<file path="src/rtl/arith_pkg.sv">
`default_nettype none
// +-----------------------------------------------------------------+
// | arith_pkg : types and constants shared by the arithmetic blocks |
// | Revision  : 1.0                                                 |
// +-----------------------------------------------------------------+
package arith_pkg;

  localparam int ARITH_W = 4;

  typedef enum logic [1:0] {
    IDLE = 2'd0,
    CALC = 2'd1,
    DONE = 2'd2
  } div_state_t;

endpackage : arith_pkg
`default_nettype wire

</file>
<file path="src/rtl/shift_sub_div_if.sv">
`default_nettype none
// +-----------------------------------------------------------------+
// | shift_sub_div_if : request/result bundle of the divider          |
// | Revision         : 1.0                                           |
// +-----------------------------------------------------------------+
interface shift_sub_div_if #(
  parameter int WIDTH = arith_pkg::ARITH_W
);
  logic             start;
  logic [WIDTH-1:0] dividend;
  logic [WIDTH-1:0] divisor;
  logic             busy;
  logic             done;
  logic [WIDTH-1:0] quotient;
  logic [WIDTH-1:0] remainder;
  logic             div_by_zero;

  modport master (
    output start, dividend, divisor,
    input  busy, done, quotient, remainder, div_by_zero
  );

  modport slave (
    input  start, dividend, divisor,
    output busy, done, quotient, remainder, div_by_zero
  );
endinterface : shift_sub_div_if
`default_nettype wire

</file>
<file path="src/rtl/div_step.sv">
`default_nettype none
// +-----------------------------------------------------------------+
// | div_step : one combinational restoring-division iteration        |
// | Revision : 1.0                                                   |
// +-----------------------------------------------------------------+
module div_step #(
  parameter int WIDTH = 4
) (
  input  wire logic [WIDTH-1:0] i_rem,
  input  wire logic             i_q_msb,
  input  wire logic [WIDTH-1:0] i_divisor,
  output logic      [WIDTH:0]   o_rem,
  output logic                  o_q_bit
);

  logic [WIDTH:0] w_shift;
  logic [WIDTH:0] w_trial;

  assign w_shift = {i_rem, i_q_msb};
  assign w_trial = w_shift - {1'b0, i_divisor};

  // A borrow out of the trial subtract means the divisor did not fit: restore.
  assign o_q_bit = ~w_trial[WIDTH];
  assign o_rem   = w_trial[WIDTH] ? w_shift : w_trial;

endmodule : div_step
`default_nettype wire

</file>
<file path="src/rtl/shift_sub_div.sv">
`default_nettype none
// +-----------------------------------------------------------------+
// | shift_sub_div : iterative unsigned restoring divider, 1 bit/cycle|
// | Revision      : 1.0                                              |
// +-----------------------------------------------------------------+
module shift_sub_div
  import arith_pkg::*;
#(
  parameter int WIDTH = ARITH_W
) (
  input wire logic          clk,
  input wire logic          rst,
  shift_sub_div_if.slave    bus
);

  localparam int CNT_W = $clog2(WIDTH) + 1;

  div_state_t       r_state;
  div_state_t       w_state_nxt;
  logic [WIDTH-1:0] r_q;
  logic [WIDTH:0]   r_rem;
  logic [WIDTH-1:0] r_dvs;
  logic [CNT_W-1:0] r_cnt;
  logic [WIDTH-1:0] r_quot;
  logic [WIDTH-1:0] r_remd;
  logic             r_dbz;

  logic [WIDTH:0]   w_rem_nxt;
  logic             w_q_bit;
  logic             w_last;
  logic             w_unused_rem_msb;

  // The partial remainder stays below the divisor, so its top bit is always 0.
  assign w_unused_rem_msb = r_rem[WIDTH];
  assign w_last           = (r_cnt == CNT_W'(WIDTH - 1));

  div_step #(.WIDTH(WIDTH)) u_step (
    .i_rem     (r_rem[WIDTH-1:0]),
    .i_q_msb   (r_q[WIDTH-1]),
    .i_divisor (r_dvs),
    .o_rem     (w_rem_nxt),
    .o_q_bit   (w_q_bit)
  );

  always_ff @(posedge clk) begin
    if (rst) begin
      r_state <= IDLE;
    end else begin
      r_state <= w_state_nxt;
    end
  end

  always_comb begin
    w_state_nxt = r_state;
    case (r_state)
      IDLE: begin
        if (bus.start) begin
          w_state_nxt = (bus.divisor != '0) ? CALC : DONE;
        end
      end
      CALC: begin
        if (w_last) begin
          w_state_nxt = DONE;
        end
      end
      DONE:    w_state_nxt = IDLE;
      default: w_state_nxt = IDLE;
    endcase
  end

  always_ff @(posedge clk) begin
    if (rst) begin
      r_q    <= '0;
      r_rem  <= '0;
      r_dvs  <= '0;
      r_cnt  <= '0;
      r_quot <= '0;
      r_remd <= '0;
      r_dbz  <= '0;
    end else begin
      case (r_state)
        IDLE: begin
          if (bus.start) begin
            if (bus.divisor != '0) begin
              r_dvs <= bus.divisor;
              r_q   <= bus.dividend;
              r_rem <= '0;
              r_cnt <= '0;
              r_dbz <= 1'b0;
            end else begin
              r_quot <= '1;
              r_remd <= bus.dividend;
              r_dbz  <= 1'b1;
            end
          end
        end
        CALC: begin
          r_q   <= {r_q[WIDTH-2:0], w_q_bit};
          r_rem <= w_rem_nxt;
          r_cnt <= r_cnt + CNT_W'(1);
          if (w_last) begin
            r_quot <= {r_q[WIDTH-2:0], w_q_bit};
            r_remd <= w_rem_nxt[WIDTH-1:0];
          end
        end
        default: ;
      endcase
    end
  end

  assign bus.busy        = (r_state != IDLE);
  assign bus.done        = (r_state == DONE);
  assign bus.quotient    = r_quot;
  assign bus.remainder   = r_remd;
  assign bus.div_by_zero = r_dbz;

endmodule : shift_sub_div
`default_nettype wire
</file>
<file path="src/flat_wrapper.sv">
// flat-port wrapper written by rule: the top's interface ports become plain ports
module shift_sub_div_flat import arith_pkg::*;
#(
  parameter int WIDTH = ARITH_W
)
  (clk, rst, bus_start, bus_dividend, bus_divisor, bus_busy, bus_done, bus_quotient, bus_remainder, bus_div_by_zero);
  shift_sub_div_if #(.WIDTH(WIDTH)) bus_i ();
  input wire logic clk;
  input wire logic rst;
  input wire logic [$bits(bus_i.start)-1:0] bus_start;
  input wire logic [$bits(bus_i.dividend)-1:0] bus_dividend;
  input wire logic [$bits(bus_i.divisor)-1:0] bus_divisor;
  output wire logic [$bits(bus_i.busy)-1:0] bus_busy;
  output wire logic [$bits(bus_i.done)-1:0] bus_done;
  output wire logic [$bits(bus_i.quotient)-1:0] bus_quotient;
  output wire logic [$bits(bus_i.remainder)-1:0] bus_remainder;
  output wire logic [$bits(bus_i.div_by_zero)-1:0] bus_div_by_zero;
  assign bus_i.start = bus_start;
  assign bus_i.dividend = bus_dividend;
  assign bus_i.divisor = bus_divisor;
  assign bus_busy = bus_i.busy;
  assign bus_done = bus_i.done;
  assign bus_quotient = bus_i.quotient;
  assign bus_remainder = bus_i.remainder;
  assign bus_div_by_zero = bus_i.div_by_zero;
  shift_sub_div #(.WIDTH(WIDTH)) u_core (.clk(clk), .rst(rst), .bus(bus_i));
endmodule
</file>
<file path="config.mk">
export PLATFORM = asap7
export DESIGN_NAME = shift_sub_div_flat
export DESIGN_NICKNAME = d
export VERILOG_FILES = /design/src/rtl/arith_pkg.sv /design/src/rtl/shift_sub_div_if.sv /design/src/rtl/div_step.sv /design/src/rtl/shift_sub_div.sv /design/src/flat_wrapper.sv
export SDC_FILE = /design/constraint.sdc
export NUM_CORES = 1
export LEC_CHECK = 0
export BUFFER_PORTS_ARGS = -buffer_cell BUFx2_ASAP7_75t_R
export CORE_ASPECT_RATIO = 0.6
export CORE_UTILIZATION = 61
export CORNER = BC
export DETAILED_ROUTE_END_ITERATION = 6
export GPL_TIMING_DRIVEN = 0
export MAX_ROUTING_LAYER = M5
export PLACE_DENSITY = 0.89
export REMOVE_ABC_BUFFERS = 1
export SYNTH_ARGS = -nofsm -noshare
export SYNTH_HDL_FRONTEND = slang
export SYNTH_SLANG_ARGS = --single-unit
</file>
<file path="constraint.sdc">
# times in ps, capacitances in fF
create_clock -name clk -period 610 [get_ports clk]
set_clock_uncertainty 20 [all_clocks]
set_input_delay 91.5 -clock clk [delete_from_list [all_inputs] [get_ports clk]]
set_output_delay 91.5 -clock clk [all_outputs]
set_load 2 [all_outputs]
</file>
Word-level counts from Yosys, hierarchy flattened
Cells that the tools add are included.
{ "totals": {"elab_cells": 50, "reg_bits": 26, "output_inout_bits": 11, "input_bits": 11} }
{ "classes": {"eq_ne": 7, "bitwise_logic": 1, "add_sub_neg": 2, "mux": 23, "n_reduce_logical": 9} }
{ "op_table": {"columns": ["cell", "count"], "rows": [
  ["4-bit two-way mux", 11],
  ["4-bit case mux with 2 select lines", 4],
  ["2-bit two-way mux", 3],
  ["3-bit two-way mux", 2],
  ["3-bit case mux with 2 select lines", 1],
  ["3-bit AND reduction", 2],
  ["5-bit by 4-bit subtractor with 5-bit output", 1],
  ["2-bit by 1-bit != test with 1-bit output (second input constant)", 2],
  ["2-bit != test (second input constant)", 2],
  ["2-bit case mux with 2 select lines", 1],
  ["2-bit AND reduction", 2],
  ["4-bit AND reduction", 1],
  ["2-bit nonzero test", 2],
  ["4-bit nonzero test", 1],
  ["3-bit by 1-bit adder with 3-bit output (second input constant)", 1],
  ["3-bit by 2-bit == test with 1-bit output (second input constant)", 1],
  ["2-bit by 1-bit == test with 1-bit output (second input constant)", 1],
  ["2-bit == test (second input constant)", 1],
  ["2-bit logical NOT", 1],
  ["1-bit two-way mux", 1],
  ["1-bit NOT", 1]
]} }

Longest topological paths before layout
{ "depth": {"word_depth": 4, "ltp_mapped": 9, "ltp_nobuf": 9} }

By module
From an unflattened synthesis, not the netlist that was laid out.
{ "hier_totals": {"hier_cells": 175, "area_unflattened_um2": 21.170} }
{ "by_module_without_submodules": {"columns": ["mod", "area_each_um2", "seq_area_each_um2", "instances", "cells_per_inst"], "rows": [
  ["shift_sub_div", 18.021, 7.582, 1, 143],
  ["div_step", 3.149, 0.000, 1, 32]
]} }

Worst setup path after synthesis
No wires, ideal clock.
{ "synth_timing": {"path_kind": "flip-flop to flip-flop", "startpoint": "register u_core.r_q[3]", "endpoint": "register u_core.r_remd[3] (netlist: u_core.bus.remainder[3])", "slack_ps": 350.9, "n_path_buf": 0, "setup_time_ps": 15.2, "arrival_ps": 224.0, "t_required_ps": 574.8, "path_stages_with_launch": 9, "synth_period_minus_slack_ps": 259.1, "cell_sequence": "DFFHQNx1 AND2x2 FAx1 OR2x2 AO221x1 AO21x1 AND3x2 XNOR2x1 OA211x2"} }
{ "synth_via": {"elab_chain_len": 4} }
{ "synth_lines": {"columns": ["element", "line_no", "source"], "rows": [
  ["start, declared", "shift_sub_div.sv:20", "logic [WIDTH-1:0] r_q;"],
  ["start signal, assigned", "shift_sub_div.sv:86", "r_q <= bus.dividend;"],
  ["start signal, assigned", "shift_sub_div.sv:98", "r_q <= {r_q[WIDTH-2:0], w_q_bit};"],
  ["5-bit by 4-bit subtractor with 5-bit output", "div_step.sv:20", "assign w_trial = w_shift - {1'b0, i_divisor};"],
  ["4-bit two-way mux", "div_step.sv:24", "assign o_rem = w_trial[WIDTH] ? w_shift : w_trial;"],
  ["4-bit two-way mux", "shift_sub_div.sv:101", "if (w_last) begin"],
  ["4-bit case mux with 2 select lines", "shift_sub_div.sv:81", "case (r_state)"],
  ["end signal, assigned", "shift_sub_div.sv:92", "r_remd <= bus.dividend;"],
  ["end signal, assigned", "shift_sub_div.sv:103", "r_remd <= w_rem_nxt[WIDTH-1:0];"],
  ["end, declared", "shift_sub_div.sv:25", "logic [WIDTH-1:0] r_remd;"]
]} }
Every way passes these cells. The select of a mux whose other input is x is not followed.
A chain may end at the register's enable or synchronous reset.

Final worst setup path
{ "layout_timing": {"startpoint": "register u_core.r_q[3]", "endpoint": "register u_core.r_remd[0] (netlist: u_core.bus.remainder[0])"} }
{ "layout_via": {"elab_chain_len": 4} }
{ "layout_lines": {"columns": ["element", "line_no"], "rows": [
  ["5-bit by 4-bit subtractor with 5-bit output", "div_step.sv:20"],
  ["4-bit two-way mux *", "div_step.sv:24"],
  ["4-bit two-way mux *", "shift_sub_div.sv:101"],
  ["4-bit case mux with 2 select lines *", "shift_sub_div.sv:81"]
]} }
Mark *: on every way between the ends. The rest lies on a longest branch, timed or not. The select of a mux whose other input is x is not followed.

==> results.json <==
{
  "worstPathRequired_ps": 622,
  "setup_viol": 0,
  "start_util_pct": 64.2,
  "synth.distinct_cells": 31,
  "fp.coreArea_um2": 32.2,
  "drv_slew": 0,
  "cts_buffer_depth": 2,
  "hold_end": "u_core.r_q[0]",
  "rr_startpoint": "u_core.r_q[3]",
  "cts_tree": "done",
  "clkSinkCount": 26,
  "dp_cells": 209,
  "crit_type": "reg -> reg",
  "die_x_um": 9.52,
  "gp_congestion": 0.553,
  "yosys-top-cells-count": "DFFHQNx1 (26), INVx1 (23), NAND2x1 (12), NOR2x1 (12), OA211x2 (12)",
  "synth_seq_cells": 26,
  "pin_count": 22,
  "ys_async_sr_fraction_pct": 0,
  "vias": 1461,
  "p_total_uw": 137,
  "antenna_cells": 0,
  "cts-root-buf": "BUFx2",
  "timing.rr.end": "u_core.bus.remainder[0]",
  "grt_usage_pct": 9.71,
  "p_leak_uw": 0.0140,
  "dieArea_um2": 61.9,
  "layout-drive-gt1-share_pct": 35.4,
  "crit_fanout": 5,
  "hold_path_class": "reg -> reg",
  "drcViolationCount": 0,
  "grt-ovfl-total": 0,
  "status": "finished clean",
  "fp.dieH_um": 6.51,
  "hold_viol": 0,
  "setup_tns_ps": 0,
  "clk_pin_slew_ps": 34,
  "grt_start_max_net_pins": 19,
  "cp-start-kind": "register",
  "synth_top_area_cell": "DFFHQNx1",
  "path_delay_family": "simple AND/OR/NAND/NOR gates",
  "grt_pass1_wl_um": 597,
  "r2r_slack_ps": 342,
  "reg2reg_depth": 8,
  "htreeDepth": 1,
  "yosysSeqAreaShare_pct": 36.7,
  "ctsHoldBuffers": 0,
  "portBuffers": 21,
  "pwr_density_cell_nw_per_um2": 5990,
  "routed_wl_um": 351,
  "grt_setup_unrepaired": "no",
  "nNetsFinal": 195,
  "grt_pass1_vias": 1400,
  "hold_depth": 1,
  "finalCriticalPeriod_ps": 268,
  "end_kind": "register",
  "synth_most_common_cell": "DFFHQNx1",
  "cts_setup_buffers": 0,
  "worstSkewPairLatency_ps": 39,
  "synth_area_leaders": "DFFHQNx1 (37%), OA211x2 (6.8%), NAND2x1 (5.1%), NOR2x1 (5.1%), OA21x2 (4.9%)",
  "fin_cells": 213,
  "hpwlAfterDp_um": 271,
  "max_cap_violations": 0,
  "worstPathArrival_ps": 280,
  "max_freq_mhz": 3730,
  "postSynthCellCount": 162,
  "tightestPinTransition_ps": 72.3,
  "post_cts_resized": 0,
  "syn_area_per_cell_um2": 0.128,
  "synth_area_um2": 20.7,
  "crit_path_start": "u_core.r_q[3]",
  "cts_buffers": 3,
  "min_from": "u_core.r_q[0]",
  "peakVddDrop_mv": 1.35,
  "slowest_stage": "DFFHQNx1",
  "first_iter_violations": 33,
  "cp_cell_sequence": "AND2x2 -> FAx1 -> OR2x2 -> AO221x1 -> AO21x1 -> AND3x2 -> XNOR2x1 -> OA211x2",
  "cpPeakStageDelay_ps": 55,
  "synth-warning-count": 1,
  "drt.antenna.violating_nets": 0,
  "vias_per_cell": 6.86,
  "first_pass_iters": 4,
  "period_share_pct": 44.0,
  "synth_flop_cell": "DFFHQNx1",
  "area_growth_pct": 10.5,
  "wl_per_cell_um": 1.65,
  "holdWs_ps": 23.9,
  "core.rowCount": 16,
  "timing.slew.headroom_pct": 77.4,
  "cp_num_buf_inv": 0,
  "synth_top_area_share_pct": 36.7
}
[state kept, by name, summed over array words and instances (netlist names)]
name and cells:
u_core.bus.quotient 4, u_core.bus.remainder 4, u_core.r_dvs 4, u_core.r_q 4, u_core.r_rem 4, u_core.r_cnt 3
u_core.r_state 2, u_core.bus.div_by_zero 1
[cells by family after synthesis]
group                    after synthesis  share of synthesized area [%]
buffers and inverters                 33                           8.96
adder cells (fa/ha/maj)                2                           1.97
flip-flops                            26                           36.7
XOR/XNOR                               3                           2.47
AO/OA/AOI/OAI                         45                           25.8
AND/OR/NAND/NOR                       53                           24.1
[layout by cell type, fill, tap and decap left out]
cell type	n
AND2x2	5
BUFx2	24
INVx3	3
NAND2x1	12
AND2x4	2
AOI221x1	1
NAND2x2	1
AND3x2	2
AO221x1	3
NAND3x1	1
AOI22x1	3
OR3x1	8
NOR2x1	12
AO21x1	7
XNOR2x1	2
FAx1	2
AOI211x1	3
INVx2	2
XNOR2x2	1
OA21x2	10
DFFHQNx1	26
OR4x1	2
OR2x2	1
AO32x1	1
AND4x1	2
OR3x2	1
AOI21x1	5
AND3x1	4
OA211x2	12
INVx1	23
[stage by stage]
stage	setup WS [ps]	instance area [um2]	util, %
4_1_cts	343	22.8	71.0
3_5_place_dp	342	22.6	70.1
2_1_floorplan	351	20.1	-
6_report	342	22.8	71.0
5_1_grt	336	22.8	71.0
3_3_place_gp	343	22.6	70.1
[power breakdown]
| part | switching (uW) | internal [uW] |
|---|---|---|
| clock | 20.6 | 7.75 |
| combinational | 19.1 | 16.4 |
| sequential | 3.80 | 69.0 |
[metal layers]
metal / global-route usage (%) / wire length (um) / vias up
M1: - / - / 580
M2: 16.9 / 136 / 770
M3: 14.5 / 163 / 94
M4: 3.23 / 39 / 17
M5: 1.72 / 11 / 0
M6: - / 0 / 0
M7: - / 0 / -
[cell type report]
class | instances | area [um2]
clock inverter | 1 | 0.0729
multi-input combinational | 103 | 11.2
inverter | 27 | 1.27
clock buffer | 3 | 0.219
sequential | 26 | 7.58
tap | 32 | 0.933
fill | 161 | 9.35
timing repair buffer | 21 | 1.53
[worst max-delay path by stage]
stage | end | cells after the start | slack (ps)
finish | u_core.bus.remainder[0] | 8 | 342
detailed placement | u_core.bus.remainder[3] | 8 | 342
floorplan | u_core.bus.remainder[3] | 8 | 351
CTS | u_core.bus.remainder[3] | 8 | 343
global route | u_core.bus.remainder[3] | 8 | 336
global placement | u_core.bus.remainder[3] | 8 | 343
Note: power is estimated with default switching activity, not from simulation.
